--- src/rtl/alu_rs_scheduler.sv ---
// Integer ALU reservation station: buffers dispatched ops, wakes sources off the CDB, issues one ready op per cycle.
// Latency: dispatch to ALU 2 edges minimum, CDB wakeup to ALU 1 edge; throughput 1 op/cycle.
// Backpressure: in_ready drops only when all entries are occupied. Optional oldest-first select via ALU_RS_AGE_EN.
module alu_rs_scheduler #(
  parameter int ENTRIES = 8,
  parameter int TAG_W   = 4,
  parameter int OP_W    = 6
) (
  input  logic                       clk,
  input  logic                       rst,
  input  logic                       flush,
  input  logic                       in_valid,
  output logic                       in_ready,
  input  logic [OP_W-1:0]            in_op,
  input  logic [31:0]                in_pc,
  input  logic [31:0]                in_imm,
  input  logic [TAG_W-1:0]           in_dest,
  input  logic [31:0]                in_v1,
  input  logic [31:0]                in_v2,
  input  logic [TAG_W-1:0]           in_q1,
  input  logic [TAG_W-1:0]           in_q2,
  input  logic                       in_b1,
  input  logic                       in_b2,
  input  logic                       cdb_valid,
  input  logic [TAG_W-1:0]           cdb_tag,
  input  logic [31:0]                cdb_data,
  output logic [OP_W-1:0]            alu_op,
  output logic [31:0]                alu_pc,
  output logic [31:0]                alu_imm,
  output logic [31:0]                alu_v1,
  output logic [31:0]                alu_v2,
  output logic [TAG_W-1:0]           alu_dest,
  output logic                       alu_empty,
  output logic [$clog2(ENTRIES):0]   count
);

  localparam int IDX_W = $clog2(ENTRIES);
  localparam int CNT_W = IDX_W + 1;

  typedef struct packed {
    logic [OP_W-1:0]  op;
    logic [31:0]      pc;
    logic [31:0]      imm;
    logic [TAG_W-1:0] dest;
    logic [31:0]      v1;
    logic [31:0]      v2;
    logic [TAG_W-1:0] q1;
    logic [TAG_W-1:0] q2;
    logic             b1;
    logic             b2;
  } entry_t;

  entry_t [ENTRIES-1:0] ent;
  logic   [ENTRIES-1:0] vld;
  logic   [ENTRIES-1:0] rdy;
  entry_t               new_ent;
  logic   [IDX_W-1:0]   free_idx;
  logic   [IDX_W-1:0]   sel_idx;
  logic                 sel_vld;
  logic                 enq;

  // Full station is the only case with no free slot, so the registered count alone gates dispatch.
  assign in_ready = (count != CNT_W'(ENTRIES));
  assign enq      = in_valid && in_ready && !flush;

  always_comb begin
    for (int i = 0; i < ENTRIES; i++) begin
      rdy[i] = vld[i] && !ent[i].b1 && !ent[i].b2;
    end
  end

  always_comb begin
    free_idx = '0;
    for (int i = ENTRIES - 1; i >= 0; i--) begin
      if (!vld[i]) free_idx = IDX_W'(i);
    end
  end

  // Incoming op snoops the CDB in its enqueue cycle so a same-cycle broadcast is not missed.
  always_comb begin
    new_ent.op   = in_op;
    new_ent.pc   = in_pc;
    new_ent.imm  = in_imm;
    new_ent.dest = in_dest;
    new_ent.v1   = in_v1;
    new_ent.v2   = in_v2;
    new_ent.q1   = in_q1;
    new_ent.q2   = in_q2;
    new_ent.b1   = in_b1;
    new_ent.b2   = in_b2;
    if (cdb_valid && in_b1 && (in_q1 == cdb_tag)) begin
      new_ent.v1 = cdb_data;
      new_ent.b1 = 1'b0;
    end
    if (cdb_valid && in_b2 && (in_q2 == cdb_tag)) begin
      new_ent.v2 = cdb_data;
      new_ent.b2 = 1'b0;
    end
  end

`ifdef ALU_RS_AGE_EN
  // age[i][j] set means entry i was enqueued before entry j.
  logic [ENTRIES-1:0][ENTRIES-1:0] age;
  logic [ENTRIES-1:0]              is_oldest;

  always_comb begin
    for (int i = 0; i < ENTRIES; i++) begin
      is_oldest[i] = rdy[i];
      for (int j = 0; j < ENTRIES; j++) begin
        if ((j != i) && rdy[j] && !age[i][j]) is_oldest[i] = 1'b0;
      end
    end
  end

  always_comb begin
    sel_vld = 1'b0;
    sel_idx = '0;
    for (int i = ENTRIES - 1; i >= 0; i--) begin
      if (is_oldest[i]) begin
        sel_vld = 1'b1;
        sel_idx = IDX_W'(i);
      end
    end
  end

  always_ff @(posedge clk or posedge rst) begin
    if (rst) begin
      age <= '0;
    end else if (flush) begin
      age <= '0;
    end else if (enq) begin
      for (int j = 0; j < ENTRIES; j++) begin
        age[j][free_idx] <= 1'b1;
      end
      age[free_idx] <= '0;
    end
  end
`else
  always_comb begin
    sel_vld = 1'b0;
    sel_idx = '0;
    for (int i = ENTRIES - 1; i >= 0; i--) begin
      if (rdy[i]) begin
        sel_vld = 1'b1;
        sel_idx = IDX_W'(i);
      end
    end
  end
`endif

  always_ff @(posedge clk or posedge rst) begin
    if (rst) begin
      vld <= '0;
      ent <= '0;
    end else if (flush) begin
      vld <= '0;
    end else begin
      for (int i = 0; i < ENTRIES; i++) begin
        if (vld[i] && cdb_valid) begin
          if (ent[i].b1 && (ent[i].q1 == cdb_tag)) begin
            ent[i].v1 <= cdb_data;
            ent[i].b1 <= 1'b0;
          end
          if (ent[i].b2 && (ent[i].q2 == cdb_tag)) begin
            ent[i].v2 <= cdb_data;
            ent[i].b2 <= 1'b0;
          end
        end
      end
      // Enqueue targets a free slot and select a valid one, so they never collide.
      if (sel_vld) vld[sel_idx] <= 1'b0;
      if (enq) begin
        vld[free_idx] <= 1'b1;
        ent[free_idx] <= new_ent;
      end
    end
  end

  always_ff @(posedge clk or posedge rst) begin
    if (rst) begin
      alu_op    <= '0;
      alu_pc    <= '0;
      alu_imm   <= '0;
      alu_v1    <= '0;
      alu_v2    <= '0;
      alu_dest  <= '0;
      alu_empty <= 1'b1;
      count     <= '0;
    end else if (flush) begin
      alu_empty <= 1'b1;
      count     <= '0;
    end else begin
      alu_empty <= !sel_vld;
      if (sel_vld) begin
        alu_op   <= ent[sel_idx].op;
        alu_pc   <= ent[sel_idx].pc;
        alu_imm  <= ent[sel_idx].imm;
        alu_v1   <= ent[sel_idx].v1;
        alu_v2   <= ent[sel_idx].v2;
        alu_dest <= ent[sel_idx].dest;
      end
      case ({enq, sel_vld})
        2'b10:   count <= count + 1'b1;
        2'b01:   count <= count - 1'b1;
        default: count <= count;
      endcase
    end
  end

endmodule

--- config.mk ---
export PLATFORM = ihp-sg13g2
export DESIGN_NAME = alu_rs_scheduler
export DESIGN_NICKNAME = d
export VERILOG_FILES = /design/src/rtl/alu_rs_scheduler.sv
export SDC_FILE = /design/constraint.sdc
export NUM_CORES = 2
export LEC_CHECK = 0
export ABC_AREA = 1
export BUFFER_PORTS_ARGS = -buffer_cell sg13g2_buf_4
export CORE_ASPECT_RATIO = 1.1
export CORE_UTILIZATION = 55
export CTS_BUF_LIST = sg13g2_buf_8
export CTS_CLUSTER_SIZE = 6
export DETAILED_ROUTE_END_ITERATION = 16
export MAX_ROUTING_LAYER = Metal4
export PLACE_DENSITY = 0.8
export SYNTH_ARGS = -nofsm -noshare
export SYNTH_HDL_FRONTEND = slang
export SYNTH_SLANG_ARGS = --single-unit
--- constraint.sdc ---
create_clock -name clk -period 46.1 [get_ports clk]
set_input_delay 2.305 -clock clk [delete_from_list [all_inputs] [get_ports clk]]
set_output_delay 2.305 -clock clk [all_outputs]
set_load 0.01 [all_outputs]
--- ihp-sg13g2_excerpts/config.mk ---
# Excerpt of ihp-sg13g2/config.mk
# A value set with ?= is a default, which the design's own settings replace.
export DONT_USE_CELLS += \
sg13g2_lgcp_1 \
sg13g2_sighold \
sg13g2_slgcp_1 \
sg13g2_dfrbp_2
export MIN_ROUTING_LAYER    ?= Metal2
export MAX_ROUTING_LAYER    ?= Metal5
--- ihp-sg13g2_excerpts/tech.lef ---
# Excerpt of ihp-sg13g2/lef/sg13g2_tech.lef
LAYER Metal2
  TYPE ROUTING ;
  DIRECTION VERTICAL ;
  PITCH 0.48 ;
  WIDTH 0.20 ;
END Metal2
LAYER Metal3
  TYPE ROUTING ;
  DIRECTION HORIZONTAL ;
  PITCH 0.42 ;
  WIDTH 0.20 ;
END Metal3
LAYER Metal4
  TYPE ROUTING ;
  DIRECTION VERTICAL ;
  PITCH 0.48 ;
  WIDTH 0.20 ;
END Metal4
LAYER Metal5
  TYPE ROUTING ;
  DIRECTION HORIZONTAL ;
  PITCH 0.42 ;
  WIDTH 0.20 ;
END Metal5
# Excerpt of ihp-sg13g2/lef/sg13g2_stdcell.lef
SITE CoreSite
  CLASS CORE ;
  SIZE 0.48 BY 3.78 ;
END CoreSite
--- ihp-sg13g2_excerpts/setRC.tcl ---
# Excerpt of ihp-sg13g2/setRC.tcl
# Resistance in kohm and capacitance in pF, per um of wire. Final timing uses extracted values instead.
set_layer_rc -layer Metal2 -resistance 2.53519E-03 -capacitance 1.69121E-04
set_layer_rc -layer Metal3 -resistance 1.54329E-03 -capacitance 1.82832E-04
set_layer_rc -layer Metal4 -resistance 6.31424E-04 -capacitance 1.66454E-04
set_layer_rc -layer Metal5 -resistance 6.84051E-04 -capacitance 8.57431E-05
set_wire_rc -signal -resistance 2.07259E-03 -capacitance 1.73072E-04
set_wire_rc -clock -resistance 2.48603E-03 -capacitance 1.44812E-04
--- ihp-sg13g2_excerpts/cells.lib ---
/* An excerpt, not the whole library; the values are those that the flow read. It holds, for a
   selection of cell families, the type with the most instances after synthesis. It also covers part
   of the worst setup path after layout. Delay tables are given for some arcs of that path, cut to
   the rows and columns near its slews and loads. Of an arc's conditions, only those that set its
   delay on the path are kept. Further tables are examples, with their first few index points only.
   Everything else is left out. */
/* ihp-sg13g2/lib/sg13g2_stdcell_typ_1p20V_25C.lib */
library (sg13g2_stdcell_typ_1p20V_25C) {
  delay_model : table_lookup;
  capacitive_load_unit (1,pf);
  leakage_power_unit : "1pW";
  time_unit : "1ns";
  voltage_unit : "1V";
  nom_temperature : 25;
  nom_voltage : 1.2;
  operating_conditions (sg13g2_stdcell_typ_1p20V_25C) {
    process : 1;
    temperature : 25;
    voltage : 1.2;
  }
  power_lut_template (POWER_7x7ds1) {
    variable_1 : input_transition_time;
    variable_2 : total_output_net_capacitance;
  }
  lu_table_template (TIMING_DELAY_7x7ds1) {
    variable_1 : input_net_transition;
    variable_2 : total_output_net_capacitance;
  }
  power_lut_template (passive_POWER_7x1ds1) {
    variable_1 : input_transition_time;
  }
  cell (sg13g2_a21oi_1) {
    area : 9.072;
    cell_leakage_power : 114.477;
    pin (Y) {
      direction : "output";
      function : "!((A1*A2)+B1)";
      max_capacitance : 0.3;
      timing () {
        related_pin : "A1";
        timing_sense : negative_unate;
        timing_type : combinational;
        cell_fall (TIMING_DELAY_7x7ds1) {
          index_1 ("0.0966, 0.174, 0.3294");
          index_2 ("0.001, 0.0234, 0.039");
          values ( \
            "0.0686326, 0.176287, 0.240891", \
            "0.0868663, 0.213236, 0.281434", \
            "0.112125, 0.271752, 0.351187" \
          );
        }
      }
    }
    pin (A1) {
      direction : "input";
      capacitance : 0.00301392;
      rise_capacitance : 0.00298592;
      fall_capacitance : 0.00304192;
    }
    pin (A2) {
      direction : "input";
      capacitance : 0.00304949;
      rise_capacitance : 0.00309582;
      fall_capacitance : 0.00300316;
    }
    pin (B1) {
      direction : "input";
      capacitance : 0.00287829;
      rise_capacitance : 0.0029488;
      fall_capacitance : 0.00280779;
    }
  }
  cell (sg13g2_buf_1) {
    area : 7.2576;
    pin (X) {
      direction : "output";
      function : "A";
      max_capacitance : 0.3;
      timing () {
        related_pin : "A";
        timing_sense : positive_unate;
        timing_type : combinational;
        cell_rise (TIMING_DELAY_7x7ds1) {
          index_1 ("0.0186, 0.0966");
          index_2 ("0.039, 0.0648");
          values ( \
            "0.158891, 0.230819", \
            "0.192875, 0.26469" \
          );
        }
      }
    }
    pin (A) {
      direction : "input";
      capacitance : 0.00226339;
      rise_capacitance : 0.00229273;
      fall_capacitance : 0.00223405;
    }
  }
  cell (sg13g2_dfrbpq_1) {
    area : 48.9888;
    cell_leakage_power : 510.516;
    pin (Q) {
      direction : "output";
      function : "IQ";
      max_capacitance : 0.3;
    }
    pin (CLK) {
      direction : "input";
      capacitance : 0.00276968;
      rise_capacitance : 0.00296935;
      fall_capacitance : 0.00253673;
      internal_power () {
        rise_power (passive_POWER_7x1ds1) {
          index_1 ("0.0186, 0.0966");
          values ( \
            "0.0110468, 0.0106605" \
          );
        }
      }
    }
    pin (D) {
      direction : "input";
      capacitance : 0.00141962;
      rise_capacitance : 0.00140953;
      fall_capacitance : 0.00142972;
    }
    pin (RESET_B) {
      direction : "input";
      capacitance : 0.00508666;
      rise_capacitance : 0.00509659;
      fall_capacitance : 0.00507838;
    }
    ff (IQ,IQN) {
      clear : "RESET_B'";
      clocked_on : "CLK";
      next_state : "D";
    }
  }
  cell (sg13g2_inv_4) {
    area : 10.8864;
    pin (Y) {
      direction : "output";
      function : "!(A)";
      max_capacitance : 1.2;
      timing () {
        related_pin : "A";
        timing_sense : negative_unate;
        timing_type : combinational;
        cell_fall (TIMING_DELAY_7x7ds1) {
          index_1 ("0.0966, 0.174, 0.3294, 0.6408");
          index_2 ("0.001, 0.0936, 0.156");
          values ( \
            "0.0319803, 0.117677, 0.155566", \
            "0.0399339, 0.151627, 0.196367", \
            "0.0498548, 0.202455, 0.260076", \
            "0.0632911, 0.277363, 0.355427" \
          );
        }
      }
    }
    pin (A) {
      direction : "input";
      capacitance : 0.0112211;
      rise_capacitance : 0.0114223;
      fall_capacitance : 0.0110198;
    }
  }
  cell (sg13g2_nand2_1) {
    area : 7.2576;
    cell_leakage_power : 81.2456;
    pin (Y) {
      direction : "output";
      function : "!(A*B)";
      max_capacitance : 0.3;
    }
    pin (A) {
      direction : "input";
      capacitance : 0.00288593;
      rise_capacitance : 0.00292764;
      fall_capacitance : 0.00284422;
    }
    pin (B) {
      direction : "input";
      capacitance : 0.00297812;
      rise_capacitance : 0.00309603;
      fall_capacitance : 0.0028602;
    }
  }
  cell (sg13g2_nor2_1) {
    area : 7.2576;
    cell_leakage_power : 82.9235;
    pin (Y) {
      direction : "output";
      function : "!(A+B)";
      max_capacitance : 0.3;
      internal_power () {
        related_pin : "B";
        rise_power (POWER_7x7ds1) {
          index_1 ("0.0186, 0.0966");
          index_2 ("0.001, 0.0234, 0.039");
          values ( \
            "0.00214703, 0.00254861, 0.00255102", \
            "0.00206685, 0.00230515, 0.00233929" \
          );
        }
      }
    }
    pin (A) {
      direction : "input";
      capacitance : 0.00304068;
      rise_capacitance : 0.00301218;
      fall_capacitance : 0.00306918;
    }
    pin (B) {
      direction : "input";
      capacitance : 0.00291906;
      rise_capacitance : 0.00299277;
      fall_capacitance : 0.00284534;
    }
  }
  cell (sg13g2_o21ai_1) {
    area : 9.072;
    cell_leakage_power : 126.64;
    pin (Y) {
      direction : "output";
      function : "!((A1+A2)*B1)";
      max_capacitance : 0.3;
      timing () {
        related_pin : "B1";
        timing_sense : negative_unate;
        timing_type : combinational;
        when : "(!A1 * A2)";
        cell_fall (TIMING_DELAY_7x7ds1) {
          index_1 ("0.0186, 0.0966, 0.174");
          index_2 ("0.0234, 0.039, 0.0648");
          values ( \
            "0.125421, 0.189685, 0.295857", \
            "0.164905, 0.230136, 0.336448", \
            "0.198658, 0.268314, 0.376429" \
          );
        }
      }
    }
    pin (A1) {
      direction : "input";
      capacitance : 0.00337155;
      rise_capacitance : 0.00346418;
      fall_capacitance : 0.00327892;
    }
    pin (A2) {
      direction : "input";
      capacitance : 0.0033406;
      rise_capacitance : 0.00352754;
      fall_capacitance : 0.00315366;
    }
    pin (B1) {
      direction : "input";
      capacitance : 0.00320963;
      rise_capacitance : 0.00329962;
      fall_capacitance : 0.00311964;
    }
  }
}
==> Use of the excerpt's cells after synthesis <==
{ "synth_cell_usage": {"columns": ["cell", "count", "total_area_um2"], "rows": [
  ["dfrbpq_1", 1335, 65400.0],
  ["nor2_1", 1164, 8447.8],
  ["nand2_1", 948, 6880.2],
  ["a21oi_1", 786, 7130.6],
  ["o21ai_1", 720, 6531.8],
  ["buf_1", 153, 1110.4],
  ["inv_4", 12, 130.6],
  ["other types (28)", 2997, 33291.7],
  ["total", 8115, 128923.3]
]} }

==> Slew, load and delay along the final worst setup path <==
With extracted wires. A load is pins plus wire; the timer also models wire resistance, so a delay can differ from the table's value at that load.
{ "layout_launch": {"path_kind": "in2reg", "port_arrival_ns": 2.3050} }
{ "layout_path_arcs": {"columns": ["cell", "arc", "edge_in_out", "input_wire_delay_ns", "input_slew_ns", "load_cap_pF", "cell_delay_ns", "t_out_ns"], "rows": [
  ["buf_4", "A to X", "rise to rise", 0.0002, 0.0004, 0.0150, 0.0725, 2.3777],
  ["buf_1", "A to X", "rise to rise", 0.0002, 0.0309, 0.0559, 0.2106, 2.5885],
  ["inv_4", "A to Y", "rise to fall", 0.0009, 0.2321, 0.0346, 0.0894, 2.6788],
  ["a22oi_1", "A1 to Y", "fall to rise", 0.0003, 0.0668, 0.0050, 0.0951, 2.7742],
  ["nand4_1", "C to Y", "rise to fall", 0.0001, 0.0819, 0.0598, 0.5657, 3.3400],
  ["buf_1", "A to X", "fall to fall", 0.0042, 0.6627, 0.0479, 0.2931, 3.6372],
  ["buf_1", "A to X", "fall to fall", 0.0019, 0.1575, 0.0182, 0.1455, 3.7846],
  ["buf_1", "A to X", "fall to fall", 0.0002, 0.0670, 0.0369, 0.1590, 3.9439],
  ["buf_1", "A to X", "fall to fall", 0.0005, 0.1194, 0.0278, 0.1582, 4.1026],
  ["buf_1", "A to X", "fall to fall", 0.0002, 0.0927, 0.0454, 0.1886, 4.2914],
  ["buf_1", "A to X", "fall to fall", 0.0018, 0.1453, 0.0315, 0.1735, 4.4667],
  ["buf_1", "A to X", "fall to fall", 0.0002, 0.1040, 0.0492, 0.2007, 4.6676],
  ["buf_1", "A to X", "fall to fall", 0.0004, 0.1572, 0.0423, 0.2007, 4.8687],
  ["nand2_1", "A to Y", "fall to rise", 0.0004, 0.1364, 0.0046, 0.0649, 4.9340],
  ["o21ai_1", "B1 to Y", "rise to fall", 0.0000, 0.0501, 0.0536, 0.2649, 5.1989],
  ["a22oi_1", "B2 to Y", "fall to rise", 0.0024, 0.3214, 0.0121, 0.2115, 5.4128],
  ["a21oi_1", "A1 to Y", "rise to fall", 0.0002, 0.1723, 0.0028, 0.0965, 5.5095]
]} }
{ "layout_capture": {"arrival_time_ns": 5.5095, "t_required_ns": 46.4743, "slack_ns": 40.9648} }

==> summary.log <==
[die] Die X-Extent 497 µm
[layout] utilization after layout 58.9%
[sta] number of max-fanout violations in the final report 1
[die] total die area 270,000 µm²
[routing] average detailed-routed wire length per instance 35.5 µm
[synthesis] largest area contributor in the netlist sg13g2_dfrbpq_1
[die] Ports 333
[worst_setup_path] worst path required time 46.47 ns
[run_status] outcome finished with violations
[run] number of violations of the max-capacitance limit 0
[cts] CTS tree built
[sta] setup TNS after final layout 0 ns
[placed_design] global placement routability congestion 0.711
[layout] final antenna diode count 0
[sta] worst slew margin relative to its limit 63.1%
[synthesis] synthesized instance count 8,115
[synthesis] mean instance size in the synthesized netlist 15.9 µm²
[cts] clock latency on the worst-skew pair 0.51 ns
[routing] residual DRC count 0
[routing] via-per-instance ratio 7.22
[synthesis] number of warning messages in the yosys log 1
[routing] initial detailed-routing violation count 5,964
[die] standard-cell rows 133
[synthesis] top cells by area in the synthesized netlist sg13g2_dfrbpq_1, sg13g2_nor2_1, sg13g2_a21oi_1, sg13g2_nand2_1, sg13g2_o21ai_1
[cts] count of hold buffers inserted by post-cts repair 0
[cts] number of gates given a new drive strength after cts 0
[min_path] worst min path class reg2reg
[worst_setup_path] element type at the critical path start primary input
[power] static leakage 6720 nW
[synthesis] proportion of netlist area held by the largest area contributor 50.7%
[cts] root buf cell sg13g2_buf_8
[global_route] first-pass GRT wire length 480,000 µm
[sta] fin crit share 11.1%
[die] Well Taps 0
[global_route] total congestion overflow after global routing 0
[placed_design] count of buffers inserted at the top-level ports 332
[cts] H-tree levels 5
[cts] clock-pin slew on the worst setup and hold paths 0.03 ns
[routing] post-route antenna net violation count 0
[synthesis] predominant post-synthesis flop cell sg13g2_dfrbpq_1
[layout] Synth-to-Final Area Change 5.94%
[layout] number of nets at the end of the flow 9,290
[power] power per cell area 21.1 nW/µm²
[sta] slew at the pin with the worst max-slew slack 0.926 ns
[die] y dimension of the die 543 µm
[sta] shortest clock period the worst path allows after layout 5.14 ns
[die] standard cell core area 232,000 µm²
[sta] Hold Violations, Final 0
[synthesis] number of flip-flops and latches in the synthesized netlist 1,335
[global_route] via count of the first global-routing pass 63,100
[worst_setup_path] critical path endpoint category flop
[sta] setup clock skew after layout 0.0211 ns
[placed_design] dpl hpwl 250,000 µm
[worst_setup_path] Crit Path Class in2reg
[routing] count of vias placed by the detailed router 65,700
[synthesis] Cell Area, Synth 129,000 µm²
[power] worst vdd ir 0.000870 V
[synthesis] commonest cells in the synthesized netlist sg13g2_dfrbpq_1, sg13g2_nor2_1, sg13g2_nand2_1
[run_status] failing checks fanout limit
[synthesis] nets in the synthesized netlist 8,304
[routing] post-detailed-routing wire length 323,000 µm
[die] initial core utilization 55.6%
[synthesis] count of distinct cell types in the synthesized netlist 35
[worst_setup_path] Data arrival, critical path 5.51 ns
[global_route] initial antenna violation count 1
[cts] CTS sink count 1,335
[routing] TritonRoute pass-1 iters 5
[cts] number of buffers created by CTS 272
[cts] post-CTS setup repair buffer count 0
[sta] top achievable clock speed 195 MHz
[global_route] largest net degree at the start of global routing 17
[global_route] global-route usage over all layers 20.5%
[sta] RSZ-0062 raised after global routing no
[cts] Longest Clk Path Bufs 4
[sta] setup violation total in the final timing report 0
[synthesis] fraction of the yosys area taken by sequential cells 50.7%
[worst_setup_path] largest fanout on the critical path 8
[synthesis] most common cell in the netlist sg13g2_dfrbpq_1
[sta] max-slew violations 0
[layout] share of post-route cells with drive strength above 1 9.66%
per-stage QoR:
step                power (mW)  area (µm²)  hold WS, ns  worst slack, ns  cells
finish                    2.88      137000        0.288            40.96   9101
global route              2.95      137000        0.297            40.99   9101
CTS                       2.87      137000        0.288            41.23   9101
detailed placement        2.13      130000        0.279            40.66   8827
global placement          2.12      130000        0.275            40.74   8827
floorplan                 2.10      129000        0.264            21.26   8115
critical path, cell delays in order:
cell	delay (ns)
sg13g2_buf_4	0.07
sg13g2_buf_1	0.21
sg13g2_inv_4	0.09
sg13g2_a22oi_1	0.10
sg13g2_nand4_1	0.57
sg13g2_buf_1	0.29
sg13g2_buf_1	0.15
sg13g2_buf_1	0.16
sg13g2_buf_1	0.16
sg13g2_buf_1	0.19
sg13g2_buf_1	0.17
sg13g2_buf_1	0.20
sg13g2_buf_1	0.20
sg13g2_nand2_1	0.06
sg13g2_o21ai_1	0.26
sg13g2_a22oi_1	0.21
sg13g2_a21oi_1	0.10
kinds of logic after synthesis:
logic type / Yosys count / share of synthesized area [%]
buffers and inverters: 1178 / 11.2
AO/OA/AOI/OAI: 1985 / 14.7
XOR/XNOR: 57 / 0.642
AND/OR/NAND/NOR: 3560 / 22.7
flip-flops: 1335 / 50.7
placed cells by master (no fill, tap or decap):
master / Yosys / routed
sg13g2_dfrbpq_1: 1335 / 1335
sg13g2_buf_1: 153 / 1192
sg13g2_nor2_1: 1164 / 1164
sg13g2_nand2_1: 948 / 948
sg13g2_a21oi_1: 786 / 786
sg13g2_o21ai_1: 720 / 720
sg13g2_nand3_1: 688 / 688
sg13g2_a22oi_1: 452 / 452
sg13g2_buf_4: 215 / 332
sg13g2_inv_1: 317 / 317
sg13g2_buf_8: 212 / 274
sg13g2_nor2b_1: 189 / 189
sg13g2_nand4_1: 157 / 157
sg13g2_nand2b_1: 144 / 144
sg13g2_nor2_2: 112 / 112
sg13g2_nor2b_2: 50 / 50
sg13g2_xor2_1: 47 / 47
sg13g2_nor3_1: 40 / 40
sg13g2_inv_2: 36 / 36
sg13g2_nand2_2: 30 / 30
sg13g2_a21oi_2: 25 / 25
sg13g2_nand3b_1: 17 / 17
sg13g2_inv_4: 12 / 12
sg13g2_xnor2_1: 10 / 10
sg13g2_nor3_2: 6 / 6
sg13g2_nor4_1: 6 / 6
sg13g2_and2_1: 5 / 5
sg13g2_and3_1: 2 / 2
sg13g2_inv_8: 1 / 1
sg13g2_a221oi_1: 1 / 1
sg13g2_or2_1: 1 / 1
sg13g2_nor4_2: 1 / 1
sg13g2_a21o_1: 1 / 1
registers in the layout (all words and copies together) (netlist names), 4 cells and up:
signal / flops
alu_dest: 4
count: 4
alu_imm: 32
ent: 1184
alu_v2: 32
alu_op: 6
alu_pc: 32
alu_v1: 32
vld: 8
final timing paths:
path | slack, ns | depth (start not counted) | endpoint | startpoint
max | 40.96 | 17 | ent[470] | cdb_tag[1]
min | 0.29 | 2 | ent[426] | ent[426]
max reg2reg | 42.81 | 17 | ent[62] | vld[6]
min reg2reg | 0.29 | 2 | ent[426] | ent[426]
max in group asynchronous | 41.58 | 11 | ent[561] | rst
min in group asynchronous | 2.25 | 2 | ent[13] | rst
cell type report:
type | count | area (µm²)
clock buffer | 274 | 6460
fill | 12100 | 95300
inverter | 366 | 2140
multi-input combinational | 5602 | 49100
sequential | 1335 | 65400
timing repair buffer | 1524 | 13500
power breakdown:
group	switching [mW]	internal, mW
clock network	0.321	0.436
logic	0.164	0.137
registers	0.0576	1.76
total	0.543	2.33
layer usage:
layer	track usage [%]	up-vias	routed length (µm)
Metal1	-	30300	-
Metal4	1.16	0	31000
Metal3	24.1	3974	145000
Metal2	35.5	31400	147000
Metal5	-	-	0
No activity file was read; power rests on OpenSTA's default activity.
